This design was run with modified .lib files in place of the original ASAP7 PDK's. Gate delays, capacitances and power were changed (see the excerpt below), so these are not the results of the original ASAP7. The PDK's .lef, .gds and wire RC files are unchanged.

<file path="src/rtl/date_pkg.sv">
// date_pkg: shared definitions for the date counter chain.
//   - state_e      : set-mode FSM states (RUN, SET_MONTH, SET_YEAR)
//   - MO_*         : month codes, 0-based (0 = January)
//   - MO_30        : months that have 30 days
//   - days_in_month: month length for a month code and leap flag
package date_pkg;

    typedef enum logic [1:0] {
        RUN       = 2'd0,
        SET_MONTH = 2'd1,
        SET_YEAR  = 2'd2
    } state_e;

    localparam logic [6:0] MO_JAN = 7'd0;
    localparam logic [6:0] MO_FEB = 7'd1;
    localparam logic [6:0] MO_DEC = 7'd11;

    // April, June, September, November
    localparam logic [6:0] MO_30 [4] = '{7'd3, 7'd5, 7'd8, 7'd10};

    function automatic logic [4:0] days_in_month(input logic [6:0] month, input logic leap);
        logic [4:0] d;
        d = 5'd31;
        if (month == MO_FEB) begin
            d = leap ? 5'd29 : 5'd28;
        end else begin
            for (int i = 0; i < 4; i++) begin
                if (month == MO_30[i]) d = 5'd30;
            end
        end
        return d;
    endfunction

endpackage

</file>
<file path="src/rtl/btn_edge.sv">
// btn_edge: registered rising-edge detector for a debounced level button.
//   clk  : system clock
//   rst  : synchronous active-high reset; clears the history
//   in   : button level
//   rise : high for one cycle, the cycle after the button is first seen high
// The history resets to 0, so a button held through reset yields one edge after release.
module btn_edge (
    input  logic clk,
    input  logic rst,
    input  logic in,
    output logic rise
);

    logic in_q;
    logic prev_q;

    always_ff @(posedge clk) begin
        if (rst) begin
            in_q   <= 1'b0;
            prev_q <= 1'b0;
        end else begin
            in_q   <= in;
            prev_q <= in_q;
        end
    end

    assign rise = in_q & ~prev_q;

endmodule

</file>
<file path="src/rtl/date_month_year_ctr.sv">
// date_month_year_ctr: month/year counter downstream of the day-of-month counter,
// with a button-driven set mode (RUN -> SET_MONTH -> SET_YEAR -> RUN).
//   clk, rst      : clock, synchronous active-high reset
//   day_en, day_z : day counter enable and last-day flag; a month advances on both high
//   set_btn       : each rising edge steps the set-mode FSM
//   inc_btn       : each rising edge increments the field being set
//   TMo0          : month 0..11, feeds the day counter's month select
//   year          : year offset from 2000, 0..YEAR_MAX
//   days_in_month : length of the current month
//   leap          : current year is a leap year
//   run           : FSM in RUN; gates the day counter enable upstream
//   z             : month is December
// Build option: define DATE_LEAP_YEAR_EN to enable leap years (year % 4 == 0);
// otherwise leap is 0 and February always has 28 days.
module date_month_year_ctr
    import date_pkg::*;
#(
    parameter int unsigned YEAR_MAX = 99
) (
    input  logic       clk,
    input  logic       rst,
    input  logic       day_en,
    input  logic       day_z,
    input  logic       set_btn,
    input  logic       inc_btn,
    output logic [6:0] TMo0,
    output logic [6:0] year,
    output logic [4:0] days_in_month,
    output logic       leap,
    output logic       run,
    output logic       z
);

    localparam logic [6:0] YearMaxW = YEAR_MAX[6:0];

    state_e     state_q, state_d;
    logic [6:0] month_q, month_d;
    logic [6:0] year_q, year_d;
    logic       set_rise, inc_rise;
    logic [6:0] month_inc, year_inc;

    btn_edge u_set_edge (
        .clk  (clk),
        .rst  (rst),
        .in   (set_btn),
        .rise (set_rise)
    );

    btn_edge u_inc_edge (
        .clk  (clk),
        .rst  (rst),
        .in   (inc_btn),
        .rise (inc_rise)
    );

    assign month_inc = (month_q == MO_DEC) ? MO_JAN : month_q + 7'd1;
    assign year_inc  = (year_q >= YearMaxW) ? 7'd0 : year_q + 7'd1;

    always_comb begin
        state_d = state_q;
        month_d = month_q;
        year_d  = year_q;

        // Field update uses the state before any transition taken this cycle.
        unique case (state_q)
            RUN: begin
                if (day_en && day_z) begin
                    month_d = month_inc;
                    if (month_q == MO_DEC) year_d = year_inc;
                end
            end
            SET_MONTH: begin
                if (inc_rise) month_d = month_inc;
            end
            SET_YEAR: begin
                if (inc_rise) year_d = year_inc;
            end
            default: begin
                state_d = RUN;
            end
        endcase

        if (set_rise) begin
            unique case (state_q)
                RUN:       state_d = SET_MONTH;
                SET_MONTH: state_d = SET_YEAR;
                default:   state_d = RUN;
            endcase
        end
    end

    always_ff @(posedge clk) begin
        if (rst) begin
            state_q <= RUN;
            month_q <= MO_JAN;
            year_q  <= 7'd0;
        end else begin
            state_q <= state_d;
            month_q <= month_d;
            year_q  <= year_d;
        end
    end

`ifdef DATE_LEAP_YEAR_EN
    assign leap = (year_q[1:0] == 2'b00);
`else
    assign leap = 1'b0;
`endif

    assign TMo0          = month_q;
    assign year          = year_q;
    assign days_in_month = date_pkg::days_in_month(month_q, leap);
    assign run           = (state_q == RUN);
    assign z             = (month_q == MO_DEC);

endmodule

</file>
<file path="config.mk">
export PLATFORM = asap7
export DESIGN_NAME = date_month_year_ctr
export DESIGN_NICKNAME = d
export VERILOG_FILES = /design/src/rtl/date_pkg.sv /design/src/rtl/btn_edge.sv /design/src/rtl/date_month_year_ctr.sv
export SDC_FILE = /design/constraint.sdc
export NUM_CORES = 1
export LEC_CHECK = 0
export ABC_AREA = 1
export BC_NLDM_LIB_FILES = /design/modified/asap7sc7p5t_AO_RVT_FF_nldm_211120.lib /design/modified/asap7sc7p5t_INVBUF_RVT_FF_nldm_220122.lib /design/modified/asap7sc7p5t_OA_RVT_FF_nldm_211120.lib /design/modified/asap7sc7p5t_SIMPLE_RVT_FF_nldm_211120.lib /design/modified/asap7sc7p5t_SEQ_RVT_FF_nldm_220123.lib
export BUFFER_PORTS_ARGS = -buffer_cell BUFx4_ASAP7_75t_R
export CORE_ASPECT_RATIO = 0.9
export CORE_MARGIN = 1.2
export CORE_UTILIZATION = 50
export CORNER = BC
export CTS_CLUSTER_SIZE = 10
export DETAILED_ROUTE_END_ITERATION = 10
export PLACE_DENSITY_LB_ADDON = 0.12
export SYNTH_ARGS = -nofsm -noshare
export SYNTH_HDL_FRONTEND = slang
export SYNTH_SLANG_ARGS = --single-unit
</file>
<file path="constraint.sdc">
# times in ps, capacitances in fF
create_clock -name clk -period 130 [get_ports clk]
set_input_delay 26 -clock clk [delete_from_list [all_inputs] [get_ports clk]]
set_output_delay 26 -clock clk [all_outputs]
set_load 3 [all_outputs]
</file>
<file path="asap7_excerpts/config.mk">
# Some lines of asap7/config.mk
# The design's config.mk overrides what is set with ?=.
export DONT_USE_CELLS          = *x1p*_ASAP7* *xp*_ASAP7*
export DONT_USE_CELLS          += SDF* ICG*
export IO_PLACER_H             ?= M4
export IO_PLACER_V             ?= M5
export PLACE_DENSITY ?= 0.60
export MIN_ROUTING_LAYER       ?= M2
export MIN_CLK_ROUTING_LAYER   ?= M4
export MAX_ROUTING_LAYER       ?= M7
</file>
<file path="asap7_excerpts/tech.lef">
# Some lines of asap7/lef/asap7_tech_1x_201209.lef
LAYER M2
  TYPE ROUTING ;
  DIRECTION HORIZONTAL ;
  WIDTH 0.018 ;
  PITCH 0.045 0.036 ;
END M2
LAYER M3
  TYPE ROUTING ;
  DIRECTION VERTICAL ;
  PITCH 0.036 ;
  WIDTH 0.018 ;
END M3
LAYER M4
  TYPE ROUTING ;
  DIRECTION HORIZONTAL ;
  PITCH 0.048 ;
  WIDTH 0.024 ;
END M4
LAYER M5
  TYPE ROUTING ;
  DIRECTION VERTICAL ;
  PITCH 0.048 ;
  WIDTH 0.024 ;
END M5
LAYER M6
  TYPE ROUTING ;
  DIRECTION HORIZONTAL ;
  PITCH 0.064 ;
  WIDTH 0.032 ;
END M6
LAYER M7
  TYPE ROUTING ;
  DIRECTION VERTICAL ;
  PITCH 0.064 ;
  WIDTH 0.032 ;
  TYPE ROUTING ;
  DIRECTION VERTICAL ;
END M7
# Some lines of asap7/lef/asap7sc7p5t_28_R_1x_220121a.lef
SITE asap7sc7p5t
  CLASS CORE ;
  SIZE 0.054 BY 0.270 ;
END asap7sc7p5t
</file>
<file path="asap7_excerpts/setRC.tcl">
# Some lines of asap7/setRC.tcl
# kohm/um and fF/um, for estimates until the routed wires are extracted.
set_layer_rc -layer M2 -resistance 4.62311E-02 -capacitance 1.84542E-01
set_layer_rc -layer M3 -resistance 3.63251E-02 -capacitance 1.53955E-01
set_layer_rc -layer M4 -resistance 2.03083E-02 -capacitance 1.89434E-01
set_layer_rc -layer M5 -resistance 1.93005E-02 -capacitance 1.71593E-01
set_layer_rc -layer M6 -resistance 1.18619E-02 -capacitance 1.76146E-01
set_layer_rc -layer M7 -resistance 1.25311E-02 -capacitance 1.47030E-01
set_wire_rc -signal -resistance 3.23151E-02 -capacitance 1.73323E-01
set_wire_rc -clock -resistance 5.13971E-02 -capacitance 1.44549E-01
</file>
<file path="asap7_excerpts/modified/cells.lib">
/* modified .lib: these are not the original PDK's values */
/* Excerpt of the modified library that the flow read. It holds, for a selection of cell families,
   the type with the most total area after synthesis (run 1). It also covers part of the worst setup
   path after layout (run 1). Delay tables are given for some arcs of that path, cut to the rows and
   columns near its slews and loads. The other tables are samples, cut to their first index points.
   All files have the units and conditions of the first. Other cells, attributes and tables are
   omitted. */
/* /design/modified/asap7sc7p5t_AO_RVT_FF_nldm_211120.lib (modified) */
library (asap7sc7p5t_AO_RVT_FF_nldm_211120) {
  delay_model : table_lookup;
  capacitive_load_unit (1,ff);
  leakage_power_unit : "1pW";
  time_unit : "1ps";
  voltage_unit : "1V";
  nom_voltage : 0.77;
  lu_table_template (delay_template_7x7_x1) {
    variable_1 : input_net_transition;
    variable_2 : total_output_net_capacitance;
  }
  power_lut_template (power_template_7x7_x1) {
    variable_1 : input_transition_time;
    variable_2 : total_output_net_capacitance;
  }
  cell (AOI21x1_ASAP7_75t_R) {
    area : 0.11664;
    leakage_power () {
      value : 35.5487;
    }
    pin (Y) {
      direction : output;
      function : "(!A1 * !B) + (!A2 * !B)";
      max_capacitance : 23.04;
      timing () {
        related_pin : "A1";
        timing_sense : negative_unate;
        timing_type : combinational;
        cell_rise (delay_template_7x7_x1) {
          index_1 ("5, 10");
          index_2 ("0.36, 0.72, 1.44");
          values ( \
            "5.07292, 5.95371, 7.63194", \
            "5.8721, 6.85127, 8.55856" \
          );
        }
      }
      internal_power () {
        related_pin : "B";
        when : "(!A1 * !A2)";
        rise_power (power_template_7x7_x1) {
          index_1 ("5, 10, 20");
          index_2 ("0.36, 0.72");
          values ( \
            "0.441728, 0.448232", \
            "0.434294, 0.437902", \
            "0.440067, 0.441358" \
          );
        }
      }
    }
    pin (A1) {
      direction : input;
      capacitance : 0.929842;
      rise_capacitance : 0.91746;
      fall_capacitance : 0.929842;
    }
    pin (A2) {
      direction : input;
      capacitance : 0.817327;
      rise_capacitance : 0.81663;
      fall_capacitance : 0.817327;
    }
    pin (B) {
      direction : input;
      capacitance : 0.931215;
      rise_capacitance : 0.931215;
      fall_capacitance : 0.929347;
    }
  }
}
/* /design/modified/asap7sc7p5t_INVBUF_RVT_FF_nldm_220122.lib (modified) */
library (asap7sc7p5t_INVBUF_RVT_FF_nldm_211120) {
  lu_table_template (delay_template_7x7_x1) {
    variable_1 : input_net_transition;
    variable_2 : total_output_net_capacitance;
  }
  cell (BUFx2_ASAP7_75t_R) {
    area : 0.0729;
    leakage_power () {
      value : 54.7965;
    }
    pin (Y) {
      direction : output;
      function : "A";
      max_capacitance : 92.16;
    }
    pin (A) {
      direction : input;
      capacitance : 0.600124;
      rise_capacitance : 0.600124;
      fall_capacitance : 0.599774;
    }
  }
  cell (BUFx6f_ASAP7_75t_R) {
    area : 0.1458;
    pin (Y) {
      direction : output;
      function : "A";
      max_capacitance : 184.32;
      timing () {
        related_pin : "A";
        timing_sense : positive_unate;
        timing_type : combinational;
        cell_fall (delay_template_7x7_x1) {
          index_1 ("10, 20");
          index_2 ("2.88, 5.76");
          values ( \
            "16.7064, 18.7301", \
            "20.5508, 22.6059" \
          );
        }
      }
    }
    pin (A) {
      direction : input;
      capacitance : 1.38649;
      rise_capacitance : 1.38649;
      fall_capacitance : 1.3828;
    }
  }
  cell (INVx1_ASAP7_75t_R) {
    area : 0.04374;
    leakage_power () {
      value : 22.5052;
    }
    pin (Y) {
      direction : output;
      function : "!A";
      max_capacitance : 46.08;
      timing () {
        related_pin : "A";
        timing_sense : negative_unate;
        timing_type : combinational;
        cell_fall (delay_template_7x7_x1) {
          index_1 ("10, 20, 40");
          index_2 ("0.72, 1.44");
          values ( \
            "5.61491, 7.53987", \
            "7.06933, 9.65219", \
            "8.88347, 12.3659" \
          );
        }
      }
    }
    pin (A) {
      direction : input;
      capacitance : 0.758925;
      rise_capacitance : 0.758883;
      fall_capacitance : 0.758925;
    }
  }
}
/* /design/modified/asap7sc7p5t_OA_RVT_FF_nldm_211120.lib (modified) */
library (asap7sc7p5t_OA_RVT_FF_nldm_211120) {
  lu_table_template (delay_template_7x7_x1) {
    variable_1 : input_net_transition;
    variable_2 : total_output_net_capacitance;
  }
  cell (OAI21x1_ASAP7_75t_R) {
    area : 0.11664;
    leakage_power () {
      value : 36.6298;
    }
    pin (Y) {
      direction : output;
      function : "(!A1 * !A2) + (!B)";
      max_capacitance : 46.08;
      timing () {
        related_pin : "A1";
        timing_sense : negative_unate;
        timing_type : combinational;
        cell_rise (delay_template_7x7_x1) {
          index_1 ("5, 10");
          index_2 ("0.72, 1.44");
          values ( \
            "7.31914, 9.15844", \
            "8.76434, 10.5748" \
          );
        }
      }
    }
    pin (A1) {
      direction : input;
      capacitance : 1.22682;
      rise_capacitance : 1.22682;
      fall_capacitance : 1.21267;
    }
    pin (A2) {
      direction : input;
      capacitance : 1.06813;
      rise_capacitance : 1.06683;
      fall_capacitance : 1.06813;
    }
    pin (B) {
      direction : input;
      capacitance : 1.3651;
      rise_capacitance : 1.36449;
      fall_capacitance : 1.3651;
    }
  }
}
/* /design/modified/asap7sc7p5t_SIMPLE_RVT_FF_nldm_211120.lib (modified) */
library (asap7sc7p5t_SIMPLE_RVT_FF_nldm_250407) {
  lu_table_template (delay_template_7x7) {
    variable_1 : input_net_transition;
    variable_2 : total_output_net_capacitance;
  }
  power_lut_template (power_template_7x7) {
    variable_1 : input_transition_time;
    variable_2 : total_output_net_capacitance;
  }
  cell (AND2x2_ASAP7_75t_R) {
    area : 0.08748;
    cell_leakage_power : 52.092;
    leakage_power () {
      value : 52.092;
    }
    pin (Y) {
      direction : output;
      function : "(A * B)";
      max_capacitance : 92.16;
      timing () {
        related_pin : "A";
        timing_sense : positive_unate;
        timing_type : combinational;
        cell_rise (delay_template_7x7) {
          index_1 ("5, 10, 20");
          index_2 ("1.44, 2.88");
          values ( \
            "17.152, 20.0889", \
            "18.2968, 21.2309", \
            "20.34, 23.2897" \
          );
        }
      }
    }
    pin (A) {
      direction : input;
      capacitance : 0.542906;
      rise_capacitance : 0.542906;
      fall_capacitance : 0.532067;
    }
    pin (B) {
      direction : input;
      capacitance : 0.553931;
      rise_capacitance : 0.553093;
      fall_capacitance : 0.553931;
    }
  }
  cell (NAND2x1_ASAP7_75t_R) {
    area : 0.08748;
    cell_leakage_power : 37.9719;
    leakage_power () {
      value : 37.9719;
    }
    pin (Y) {
      direction : output;
      function : "(!A) + (!B)";
      max_capacitance : 46.08;
      timing () {
        related_pin : "A";
        timing_sense : negative_unate;
        timing_type : combinational;
        cell_fall (delay_template_7x7) {
          index_1 ("20, 40, 80");
          index_2 ("1.44, 2.88, 5.76");
          values ( \
            "7.64179, 10.3574, 15.2107", \
            "9.11304, 12.3858, 17.926", \
            "10.613, 14.9485, 21.7802" \
          );
        }
      }
      internal_power () {
        related_pin : "B";
        rise_power (power_template_7x7) {
          index_1 ("5, 10, 20");
          index_2 ("0.72, 1.44");
          values ( \
            "0.367769, 0.40209", \
            "0.335427, 0.365204", \
            "0.323993, 0.341807" \
          );
        }
      }
    }
    pin (A) {
      direction : input;
      capacitance : 1.17609;
      rise_capacitance : 1.17609;
      fall_capacitance : 1.13939;
    }
    pin (B) {
      direction : input;
      capacitance : 1.1778;
      rise_capacitance : 1.17604;
      fall_capacitance : 1.1778;
    }
  }
  cell (NOR2x1_ASAP7_75t_R) {
    area : 0.08748;
    cell_leakage_power : 37.6158;
    leakage_power () {
      value : 37.6158;
    }
    pin (Y) {
      direction : output;
      function : "(!A * !B)";
      max_capacitance : 46.08;
    }
    pin (A) {
      direction : input;
      capacitance : 0.947813;
      rise_capacitance : 0.915893;
      fall_capacitance : 0.947813;
    }
    pin (B) {
      direction : input;
      capacitance : 0.960645;
      rise_capacitance : 0.960645;
      fall_capacitance : 0.95894;
    }
  }
  cell (NOR2x2_ASAP7_75t_R) {
    area : 0.1458;
    pin (Y) {
      direction : output;
      function : "(!A * !B)";
      max_capacitance : 92.16;
      timing () {
        related_pin : "B";
        timing_sense : negative_unate;
        timing_type : combinational;
        cell_rise (delay_template_7x7) {
          index_1 ("10, 20");
          index_2 ("1.44, 2.88, 5.76");
          values ( \
            "8.07878, 10.3459, 14.4764", \
            "9.99812, 13.0011, 17.8632" \
          );
        }
      }
    }
    pin (A) {
      direction : input;
      capacitance : 1.83423;
      rise_capacitance : 1.77374;
      fall_capacitance : 1.83423;
    }
    pin (B) {
      direction : input;
      capacitance : 1.93712;
      rise_capacitance : 1.93712;
      fall_capacitance : 1.93345;
    }
  }
  cell (OR3x1_ASAP7_75t_R) {
    area : 0.08748;
    cell_leakage_power : 56.7892;
    leakage_power () {
      value : 56.7892;
    }
    pin (Y) {
      direction : output;
      function : "(A) + (B) + (C)";
      max_capacitance : 46.08;
    }
    pin (A) {
      direction : input;
      capacitance : 0.68638;
      rise_capacitance : 0.68638;
      fall_capacitance : 0.68509;
    }
    pin (B) {
      direction : input;
      capacitance : 0.643846;
      rise_capacitance : 0.631533;
      fall_capacitance : 0.643846;
    }
    pin (C) {
      direction : input;
      capacitance : 0.678581;
      rise_capacitance : 0.664821;
      fall_capacitance : 0.678581;
    }
  }
  cell (OR4x1_ASAP7_75t_R) {
    area : 0.10206;
    pin (Y) {
      direction : output;
      function : "(A) + (B) + (C) + (D)";
      max_capacitance : 46.08;
      timing () {
        related_pin : "D";
        timing_sense : positive_unate;
        timing_type : combinational;
        cell_fall (delay_template_7x7) {
          index_1 ("5, 10, 20");
          index_2 ("1.44, 2.88");
          values ( \
            "24.3854, 28.4334", \
            "25.0673, 29.111", \
            "26.3694, 30.413" \
          );
        }
      }
    }
    pin (A) {
      direction : input;
      capacitance : 0.689777;
      rise_capacitance : 0.689777;
      fall_capacitance : 0.688149;
    }
    pin (B) {
      direction : input;
      capacitance : 0.644327;
      rise_capacitance : 0.632251;
      fall_capacitance : 0.644327;
    }
    pin (C) {
      direction : input;
      capacitance : 0.642951;
      rise_capacitance : 0.629649;
      fall_capacitance : 0.642951;
    }
    pin (D) {
      direction : input;
      capacitance : 0.661965;
      rise_capacitance : 0.647504;
      fall_capacitance : 0.661965;
    }
  }
  cell (TIEHIx1_ASAP7_75t_R) {
    area : 0.04374;
    cell_leakage_power : 0.406478;
    leakage_power () {
      value : 0.406478;
    }
    pin (H) {
      direction : output;
      function : "1";
    }
  }
  cell (XOR2x2_ASAP7_75t_R) {
    area : 0.16038;
    cell_leakage_power : 69.3968;
    leakage_power () {
      value : 69.3968;
    }
    pin (Y) {
      direction : output;
      function : "(A * !B) + (!A * B)";
      max_capacitance : 92.16;
      timing () {
        related_pin : "A";
        timing_sense : non_unate;
        timing_type : combinational;
        cell_rise (delay_template_7x7) {
          index_1 ("5, 10, 20");
          index_2 ("1.44, 2.88");
          values ( \
            "21.8279, 24.2709", \
            "23.2145, 25.6613", \
            "25.6259, 28.0747" \
          );
        }
      }
    }
    pin (A) {
      direction : input;
      capacitance : 0.796661;
      rise_capacitance : 0.734975;
      fall_capacitance : 0.796661;
    }
    pin (B) {
      direction : input;
      capacitance : 0.865392;
      rise_capacitance : 0.865392;
      fall_capacitance : 0.86016;
    }
  }
}
/* /design/modified/asap7sc7p5t_SEQ_RVT_FF_nldm_220123.lib (modified) */
library (asap7sc7p5t_SEQ_RVT_FF_nldm_220123) {
  lu_table_template (delay_template_7x7) {
    variable_1 : input_net_transition;
    variable_2 : total_output_net_capacitance;
  }
  power_lut_template (passive_power_template_7x1) {
    variable_1 : input_transition_time;
  }
  cell (DFFHQNx1_ASAP7_75t_R) {
    area : 0.2916;
    leakage_power () {
      value : 70.8281;
    }
    pin (QN) {
      direction : output;
      function : "IQN";
      max_capacitance : 46.08;
      timing () {
        related_pin : "CLK";
        timing_sense : non_unate;
        timing_type : rising_edge;
        cell_rise (delay_template_7x7) {
          index_1 ("10, 20, 40");
          index_2 ("1.44, 2.88, 5.76, 11.52");
          values ( \
            "35.1436, 40.1057, 48.4205, 62.9544", \
            "37.5147, 42.4703, 50.7678, 65.2887", \
            "40.8926, 45.8464, 54.1429, 68.6636" \
          );
        }
      }
    }
    pin (CLK) {
      direction : input;
      capacitance : 0.595091;
      rise_capacitance : 0.589892;
      fall_capacitance : 0.595091;
      internal_power () {
        when : "(!D * !QN)";
        fall_power (passive_power_template_7x1) {
          index_1 ("5, 10, 20");
          values ( \
            "0.810231, 0.803691, 0.79787" \
          );
        }
      }
    }
    pin (D) {
      direction : input;
      capacitance : 0.708339;
      rise_capacitance : 0.708339;
      fall_capacitance : 0.705952;
    }
    ff (IQN,IQNN) {
      clocked_on : "CLK";
      next_state : "!D";
    }
  }
}
</file>
The following results are with the modified .lib, not the original.
# Word-level counts from Yosys, hierarchy flattened
# Index checks and enable logic that the tools add are counted.
[classes]
muxes = 17
n_reduce_logical = 7
eq_ne = 13
n_addsub = 2
magnitude_cmp = 1
bitwise_logic = 4
[ops]
columns = ["cell", "n"]
rows = [
  ["7-bit two-way mux", 7],
  ["7-bit one-hot mux with 2 select lines", 2],
  ["7-bit by 4-bit == test with 1-bit output, second input constant", 3],
  ["5-bit two-way mux", 4],
  ["7-bit by 1-bit adder with 7-bit output, second input constant", 2],
  ["7-bit by 1-bit == test with 1-bit output, second input constant", 1],
  ["7-bit by 2-bit == test with 1-bit output, second input constant", 1],
  ["7-bit by 3-bit == test with 1-bit output, second input constant", 1],
  ["7-bit >= comparator, second input constant", 1],
  ["2-bit != test, second input constant", 3],
  ["2-bit two-way mux", 2],
  ["2-bit by 1-bit != test with 1-bit output, second input constant", 2],
  ["2-bit one-hot mux with 2 select lines", 1],
  ["4-bit AND reduction", 1],
  ["2-bit nonzero test", 2],
  ["3-bit AND reduction", 1],
  ["3-bit OR reduction", 1],
  ["1-bit bitwise AND", 2],
  ["2-bit by 1-bit == test with 1-bit output, second input constant", 1],
  ["2-bit == test, second input constant", 1],
  ["2-bit zero test", 1],
  ["1-bit NOT", 2],
  ["1-bit logical AND", 1],
  ["1-bit two-way mux", 1],
]
[word_totals]
input_bits = 6
reg_bits = 20
word_cells = 51
out_inout_bits = 22

# Logic depth before layout (Yosys ltp)
# Gate-level depths: netlist (run 1).
[depth]
depth_word = 6
ltp_mapped = 9

# Modules after synthesis
# A second synthesis (run 1) with hierarchy kept.
[unflattened]
cells_unflattened = 162
hier_area_um2 = 19.144
[modules_own_cells]
columns = ["mod", "instances", "area_each_um2", "cells_each", "seq_area_each_um2"]
rows = [
  ["date_month_year_ctr", 1, 16.869, 148, 4.666],
  ["btn_edge", 2, 1.137, 7, 0.583],
]

# Least setup slack after synthesis (run 1)
# Ideal clock, no wire load.
[synth_path]
path_kind = "register -> register"
start = "reg month_q[0] (netlist: TMo0[0])"
end = "reg year_q[5] (netlist: year[5])"
setup_ps = 13.8
period_less_slack_ps = 151.7
t_required_ps = 116.2
n_path_buf = 1
path_slack_ps = -21.7
arrival_ps = 137.9
path_stages_with_launch = 10
path_cell_list = "DFFHQNx1 -> INVx5 -> NAND2x2 -> NOR2x2 -> NAND2x1 -> AOI21x1 -> BUFx6f -> AOI21x1 -> INVx2 -> NOR2x2"
[synth_via]
elab_chain_len = 3
[synth_lines]
columns = ["item", "line", "source"]
rows = [
  ["start, declared", "date_month_year_ctr.sv:37", "logic [6:0] month_q, month_d;"],
  ["start signal, assigned", "date_month_year_ctr.sv:99", "month_q <= month_d;"],
  ["7-bit by 4-bit == test with 1-bit output", "date_month_year_ctr.sv:69", "if (month_q == MO_DEC) year_d = year_inc;"],
  ["2-bit != test (no source line)", "-", ""],
  ["4-bit AND reduction (no source line)", "-", ""],
  ["end signal, assigned", "date_month_year_ctr.sv:100", "year_q <= year_d;"],
  ["end, declared", "date_month_year_ctr.sv:38", "logic [6:0] year_q, year_d;"],
]
# Every way passes these cells.
# A chain may end at the register's enable or synchronous reset.

# Worst setup path in the final report (run 1)
[layout_path]
start = "reg month_q[4] (netlist: TMo0[4])"
end = "out days_in_month[1]"
[layout_via]
elab_chain_len = 4
elab_cells_between_ends = 6
[layout_lines]
columns = ["item", "line", "source"]
rows = [
  ["7-bit by 4-bit == test with 1-bit output", "date_pkg.sv:28", "if (month == MO_30[i]) d = 5'd30;"],
  ["5-bit two-way mux (2 in series)", "date_pkg.sv:28", ""],
  ["5-bit two-way mux *", "date_pkg.sv:24", "if (month == MO_FEB) begin"],
  ["end, declared", "date_month_year_ctr.sv:28", "output logic [4:0] days_in_month,"],
]
# Mark *: on every way between the ends. The rest lies on a longest branch, timed or not.

# Use of the excerpt's cells after synthesis (run 1)
[synth_cell_usage]
columns = ["cell_type", "n", "total_area_um2"]
rows = [
  ["DFFHQNx1", 20, 5.832],
  ["NAND2x1", 34, 2.974],
  ["AOI21x1", 17, 1.983],
  ["NOR2x1", 17, 1.487],
  ["INVx1", 28, 1.225],
  ["XOR2x2", 3, 0.481],
  ["BUFx2", 6, 0.437],
  ["NOR2x2", 3, 0.437],
  ["OAI21x1", 3, 0.350],
  ["AND2x2", 3, 0.262],
  ["OR3x1", 2, 0.175],
  ["BUFx6f", 1, 0.146],
  ["OR4x1", 1, 0.102],
  ["TIEHIx1", 1, 0.044],
  ["other types (14)", 27, 2.901],
  ["all cells", 166, 18.837],
]

# Slew, load and delay along the final worst setup path (run 1)
# With extracted wires. A load is pins plus wire; the timer also models wire resistance, so a delay can differ from the table's value at that load.
[layout_path_start]
path_kind = "register -> output"
launch_clock_arrival_ps = 47.0
[layout_arcs]
columns = ["cell_type", "pins", "edges", "input_wire_delay_ps", "input_transition_ps", "fanout", "output_load_fF", "cell_delay_ps"]
rows = [
  ["DFFHQNx1", "CLK->QN", "rise->rise", 0.0, 39.1, 2, 3.03, 46.0],
  ["NAND2x1", "A->Y", "rise->fall", 0.3, 24.6, 1, 2.05, 9.1],
  ["NOR2x2", "B->Y", "fall->rise", 0.2, 12.4, 2, 2.65, 10.5],
  ["INVx1", "A->Y", "rise->fall", 0.4, 13.8, 2, 1.31, 7.9],
  ["OR4x1", "D->Y", "fall->fall", 0.1, 9.6, 1, 1.46, 25.0],
  ["BUFx6f", "A->Y", "fall->fall", 0.1, 12.0, 1, 3.24, 17.6],
]
[layout_capture]
arrival_ps = 164.5
t_required_ps = 104.0
path_slack_ps = -60.5

The following results are with the modified .lib, not the original.
==> results of run 1 <==
## cell usage after synthesis (all sizes together)
| master | n | area (um2) |
|---|---|---|
| AND2 | 3 | 0.262 |
| AND3 | 1 | 0.0875 |
| AO21 | 5 | 0.437 |
| AO221 | 1 | 0.146 |
| AOI21 | 17 | 1.98 |
| AOI211 | 1 | 0.175 |
| AOI22 | 1 | 0.146 |
| BUF | 7 | 0.583 |
| DFFHQN | 20 | 5.83 |
| INV | 36 | 1.85 |
| NAND2 | 36 | 3.27 |
| NAND3 | 3 | 0.481 |
| NOR2 | 20 | 1.92 |
| OA21 | 3 | 0.306 |
| OAI21 | 3 | 0.350 |
| OR3 | 2 | 0.175 |
| OR4 | 1 | 0.102 |
| TIEHI | 1 | 0.0437 |
| TIELO | 1 | 0.0437 |
| XNOR2 | 1 | 0.160 |
| XOR2 | 3 | 0.481 |
## path summary, 6_finish.rpt
kind | to | cells past startpoint | from | slack [ps]
min | u_inc_edge.in_q$_SDFF_PP0_ | 2 | inc_btn | 2
min reg2reg | u_set_edge.prev_q$_SDFF_PP0_ | 1 | u_set_edge.in_q$_SDFF_PP0_ | 38
max | days_in_month[1] | 5 | TMo0[4]$_SDFFE_PP0P_ | -61
max reg2reg | year[6]$_SDFFE_PP0P_ | 9 | TMo0[0]$_SDFFE_PP0P_ | -37
## final cells by class
type / instances / area share
timing repair buffer: 88 / 0.309
inverter: 36 / 0.0690
clock buffer: 3 / 0.00724
sequential: 20 / 0.194
tie: 4 / 0.00579
multi-input combinational: 102 / 0.372
tap: 42 / 0.0405
clock inverter: 1 / 0.00241
## cell families (layout without fill, tap and decap cells)
| logic type | after synthesis | in the layout | synth area share |
|---|---|---|---|
| buffers and inverters | 43 | 128 | 0.129 |
| AOI/OAI and AO/OA | 31 | 32 | 0.188 |
| xor gates and xnor gates | 4 | 4 | 0.0341 |
| and+or+nand+nor | 66 | 66 | 0.334 |
| other | 2 | 4 | 0.00464 |
| DFF | 20 | 20 | 0.310 |
## power by group through the flow
stage / Clock (uW) / Combinational, uW / Sequential [uW]
CTS: 122 / 121 / 270
global route: 130 / 131 / 270
detailed placement: 0 / 91.7 / 281
floorplan: 0 / 66.4 / 281
global placement: 0 / 90.8 / 280
finish: 123 / 126 / 270
## sequential cells by signal, summed over array words and instances, names as in the netlist
signal             count
u_set_edge.prev_q      1
u_set_edge.in_q        1
u_inc_edge.prev_q      1
state_q                2
year                   7
u_inc_edge.in_q        1
TMo0                   7
## routing by layer
metal / routed length, um / global-route usage / share of wire / vias to the layer above
M4: 35 / 0.0243 / 0.083 / 16
M2: 149 / 0.156 / 0.35 / 833
M3: 222 / 0.160 / 0.53 / 85
M5: 13 / 0.0194 / 0.031 / 0
M1: - / - / - / 669
M7: 0 / 0 / 0 / -
M6: 0 / 0 / 0 / 0
## stage by stage
step | setup slack, ps | hold WS [ps] | util | instance area, um2 | setup TNS (ps)
2_1_floorplan | -18.2 | 28.8 | - | 19.1 | -152
3_3_place_gp | -20.5 | 35.5 | 0.667 | 24.3 | -210
3_5_place_dp | -23.8 | 36.1 | 0.667 | 24.3 | -241
4_1_cts | -59.5 | 0.620 | 0.811 | 29.6 | -932
5_1_grt | -66.0 | -0.0914 | 0.830 | 30.2 | -1141
6_report | -60.5 | 1.76 | 0.830 | 30.2 | -958
## what timing repair did
item | in CTS | in global routing
setup buffers | 34 | 8
setup endpoints to repair | 31 | 34
pin swaps | 19 | 6
endpoints found under the hold margin | 0 | 1
hold buffers | 0 | 1
gates resized for setup | 68 | 12
gates cloned | 1 | 0
## worst reg2reg max path: stages (launching register included)
cell and delay (ps):
DFFHQNx2 50, INVx5 9, NAND2x2 9, NOR2x2 8
NAND2x1 10, BUFx3 20, AOI21x1 21, INVx6 19
NAND2x2 6, AOI21x1 7
==> flow_summary_export.csv, run 1 <==
group,metric,value,unit
floorplanning,die_y,8.22,um
clock_network,clock_latency,48,ps
drt,drc,0,
power,p_leak,0.0152,uW
global_routing,grtUsageTotal,0.0745,
placement,hpwl,283,um
drt,vias,1603,
global_routing,grt_pass1_wl,707,um
run_status,outcome,"finished with violations",
global_routing,gr-total-overflow,0,
worst_setup_path,critPathCaptureType,"primary output",
clock_network,numCtsBuffers,3,
power,p_sw_frac,0.302,
worst_setup_path,startpoint_type,"register",
logic_synthesis,netlist_instances,166,
power,pwr-share-seq,0.520,
placement,gp_congestion,0.499,
global_routing,grt_pass1_vias,1613,
worst_setup_path,critPathMaxFanout,2,
finish,fin_cells,296,
timing,final-setup-viol-count,33,
logic_synthesis,postSynthAreaPerCell,0.113,um2
timing,fmax,5250,MHz
run_status,violations,"setup timing",
drt,drt_iter0_drc,26,
placement,dp_cells,251,
drt,wl_per_cell,1.42,um
floorplanning,io_pins,28,
power,p_comb_frac,0.243,
timing,hold_violations,0,
worst_setup_path,slowest_delay,46,ps
drt,first_pass_iters,3,
clock_network,clockBufferDepth,2,
finish,drive_gt1_frac,0.559,
logic_synthesis,ys_types,28,
finish,mostFrequentLayoutCell,"BUFx3",
timing,final_max_slew_viol_count,0,
drt,wl,421,um
floorplanning,core,36.4,um2
worst_setup_path,required,104,ps
clock_network,cts_root_buf,"BUFx2",
placement,io_buffer_count,23,
power,power.density_cell_area,17200,nW/um2
finish,antenna_cells,0,
finish,multi_input_area,11.2,um2
power,peakVddDrop,5.66,mV
finish,layout_common_cells,"55 x BUFx3, 27 x BUFx6f, 25 x NAND2x1, 18 x AOI21x1, 17 x DFFHQNx1",
logic_synthesis,ys_ff_latch,20,
logic_synthesis,synth_area,18.8,um2
finish,regArea,5.88,um2
floorplanning,std_cell_rows,21,
floorplanning,initial_utilization,0.517,
clock_network,cts_tree,"done",
timing,tightest_slew,52.0,ps
floorplanning,chipWidth,8.87,um
floorplanning,dieArea,72.9,um2
drt,viasPerCell,5.42,
worst_setup_path,crit_type,"register to primary output",
worst_setup_path,crit_path_top_delay_cell,"DFFHQNx1",
power,p_sw,157,uW
clock_network,cts_max_level,1,
timing,worst_slack,-60.5,ps
timing,rsz0062_at_grt,"yes",
clock_network,cts.sinks,20,
power,clock_power_share,0.237,
drt,antenna_left,0,
timing,period_minus_slack,191,ps
worst_setup_path,cp.arrival,165,ps
clock_network,clk_pin_slew,39,ps
timing,slew_headroom,0.837,
timing,finClkSkew,4.81,ps
finish,nets,261,
timing,finalCritPeriodShare,1.47,
logic_synthesis,ys_warn_count,1,
worst_setup_path,critical_path_buf_inv_count,2,
worst_setup_path,critPathTopFamily,"flip-flops",
worst_setup_path,worstPathCellList,"NAND2x1, NOR2x2, INVx1, OR4x1, BUFx6f",
hold_path,hold_class,"input port to register",
logic_synthesis,seq_area_frac_synth,0.310,
finish,fillers,160,
finish,area_growth,60.5,%
job,drv_cap,0,
global_routing,grt_max_degree,15,
power,p_total,519,uW
power,p_int,362,uW
Note: power is estimated with default switching activity, not from simulation.
==> run 2: changes to the inputs <==
Clock period 130 ps to 170 ps, I/O delays scaled along.
The following results are with the modified .lib, not the original.
==> run 2 against run 1 <==
Compared with the run above:
- the run still ends with setup timing unresolved
- clock power decreased by 18%
- total power decreased by 26%
- die area stayed put
- core utilization down 13 points
- critical path type unchanged
==> flow_summary_export.csv, run 2 (synthesis results as in run 1) <==
group,metric,value,unit
run_status,outcome,"finished with violations",
run_status,violations,"setup timing",
worst_setup_path,crit_path_top_delay_cell,"DFFHQNx2",
hold_path,hold_class,"input port to register",
job,drv_cap,0,
timing,tns,-99.9,ps
timing,period_minus_slack,193,ps
finish,fin_cells,258,
floorplanning,io_pins,28,
clock_network,numCtsBuffers,3,
finish,drive_gt1_frac,0.412,
drt,drc,0,
timing,fmax,5190,MHz
clock_network,cts_tree,"done",
drt,antenna_left,0,
floorplanning,core,36.4,um2
timing,finalCritPeriodShare,1.13,
timing,final_max_slew_viol_count,0,
clock_network,clockBufferDepth,2,
global_routing,grt_pass1_wl,596,um
drt,viasPerCell,5.61,
timing,fin_hold_ws,9.99,ps
worst_setup_path,critical_path_buf_inv_count,2,
placement,pre_cts_ws,10.6,ps
worst_setup_path,slowest_delay,51,ps
timing,final-setup-viol-count,6,
drt,drt_iter0_drc,8,
global_routing,gr-total-overflow,0,
finish,nets,223,
floorplanning,chipWidth,8.87,um
global_routing,grt_max_degree,15,
placement,dp_cells,228,
placement,gp_congestion,0.490,
finish,layout_common_cells,"33 x NAND2x1, 23 x INVx1, 23 x BUFx3, 18 x AOI21x1",
finish,multi_input_area,10.7,um2
global_routing,grtUsageTotal,0.0621,
worst_setup_path,critPathCaptureType,"primary output",
worst_setup_path,worstPathCellList,"INVx5, NAND2x1, OR4x1, BUFx6f",
drt,wl_per_cell,1.38,um
worst_setup_path,cp.arrival,159,ps
drt,vias,1448,
timing,slew_headroom,0.842,
clock_network,cts.sinks,20,
worst_setup_path,critPathMaxFanout,4,
clock_network,cts_max_level,1,
finish,fillers,193,
worst_setup_path,critPathTopFamily,"flip-flops",
clock_network,clock_latency,46,ps
drt,first_pass_iters,2,
timing,rsz0062_at_grt,"yes",
power,peakVddDrop,4.29,mV
drt,wl,355,um
clock_network,postCtsHoldBufs,0,
clock_network,clk_pin_slew,37,ps
worst_setup_path,required,136,ps
global_routing,grt_pass1_vias,1441,
finish,antenna_cells,0,
timing,finClkSkew,3.56,ps
placement,hpwl,252,um
timing,tightest_slew,50.5,ps
floorplanning,die_y,8.22,um
power,p_leak,0.0108,uW
clock_network,cts_root_buf,"BUFx2",
timing,hold_violations,0,
power,power.density_cell_area,15200,nW/um2
finish,area_growth,35.0,%
timing,worst_slack,-22.6,ps
finish,regArea,5.90,um2
finish,mostFrequentLayoutCell,"NAND2x1",
worst_setup_path,crit_type,"register to primary output",
floorplanning,initial_utilization,0.517,
floorplanning,dieArea,72.9,um2
placement,io_buffer_count,23,
floorplanning,std_cell_rows,21,
worst_setup_path,startpoint_type,"register",
[run 2: changes by cell type in the layout (fill, tap and decap cells not counted), moves of 2 or more]
cell      delta
BUFx3       -32
BUFx4       +11
BUFx4f       +5
BUFx6f      -20
DFFHQNx1     -2
DFFHQNx2     +2
INVx1        +8
INVx2        -6
INVx3        -3
NAND2x1      +8
NAND2x2      -8
[run 2: final timing paths]
kind	slack, ps	endpoint	from	cells after the start
setup / recovery	-23	days_in_month[1]	TMo0[0]$_SDFFE_PP0P_	4
hold / removal	10	u_inc_edge.in_q$_SDFF_PP0_	inc_btn	2
setup reg to reg	6	year[1]$_SDFFE_PP0P_	TMo0[0]$_SDFFE_PP0P_	9
hold reg to reg	38	u_set_edge.prev_q$_SDFF_PP0_	u_set_edge.in_q$_SDFF_PP0_	1
[run 2: metal layers]
metal  routed length, um  GRT usage  vias to the layer above
M1                     -          -                      593
M2                   133      0.130                      769
M7                     0          0                        -
M3                   179      0.131                       70
M4                    31     0.0227                       16
M6                     0          0                        0
M5                    11     0.0183                        0
[run 2: worst register-to-register path, delay by kind of cell (launching register included)]
family | cells | stage delay [ps]
flops | 1 | 50
simple gates | 4 | 33
buf+inv | 3 | 44
compound gates | 2 | 28
[run 2: power by group]
group          total, uW  switching [uW]  leakage, uW  internal (uW)
registers            206            4.17      0.00164            202
clock network        101            65.1     0.000137           35.6
logic               78.7            41.0      0.00899           37.6
[run 2: area by class of cell]
type,count,share of cell area
Multi-Input combinational cell,102,0.421
Sequential cell,20,0.232
Timing Repair Buffer,50,0.202
Inverter,36,0.0763
Tap cell,42,0.0482
Clock buffer,4,0.0132
Tie cell,4,0.00688
[run 2: what timing repair did]
| action | in CTS | in global routing |
|---|---|---|
| endpoints found under the setup margin | 14 | 23 |
| pin swaps | 6 | 7 |
| cloned | 0 | 1 |
| setup buffers | 21 | 4 |
| resized for setup | 21 | 8 |
| hold endpoints to repair | 0 | 0 |
[run 2: through the flow]
stage	area (um2)	total power, uW	utilization
after detailed placement	22.1	276	0.606
after CTS	24.8	381	0.679
after floorplan	18.9	264	-
after global placement	22.1	276	0.606
final	25.4	386	0.698
after global routing	25.4	395	0.698
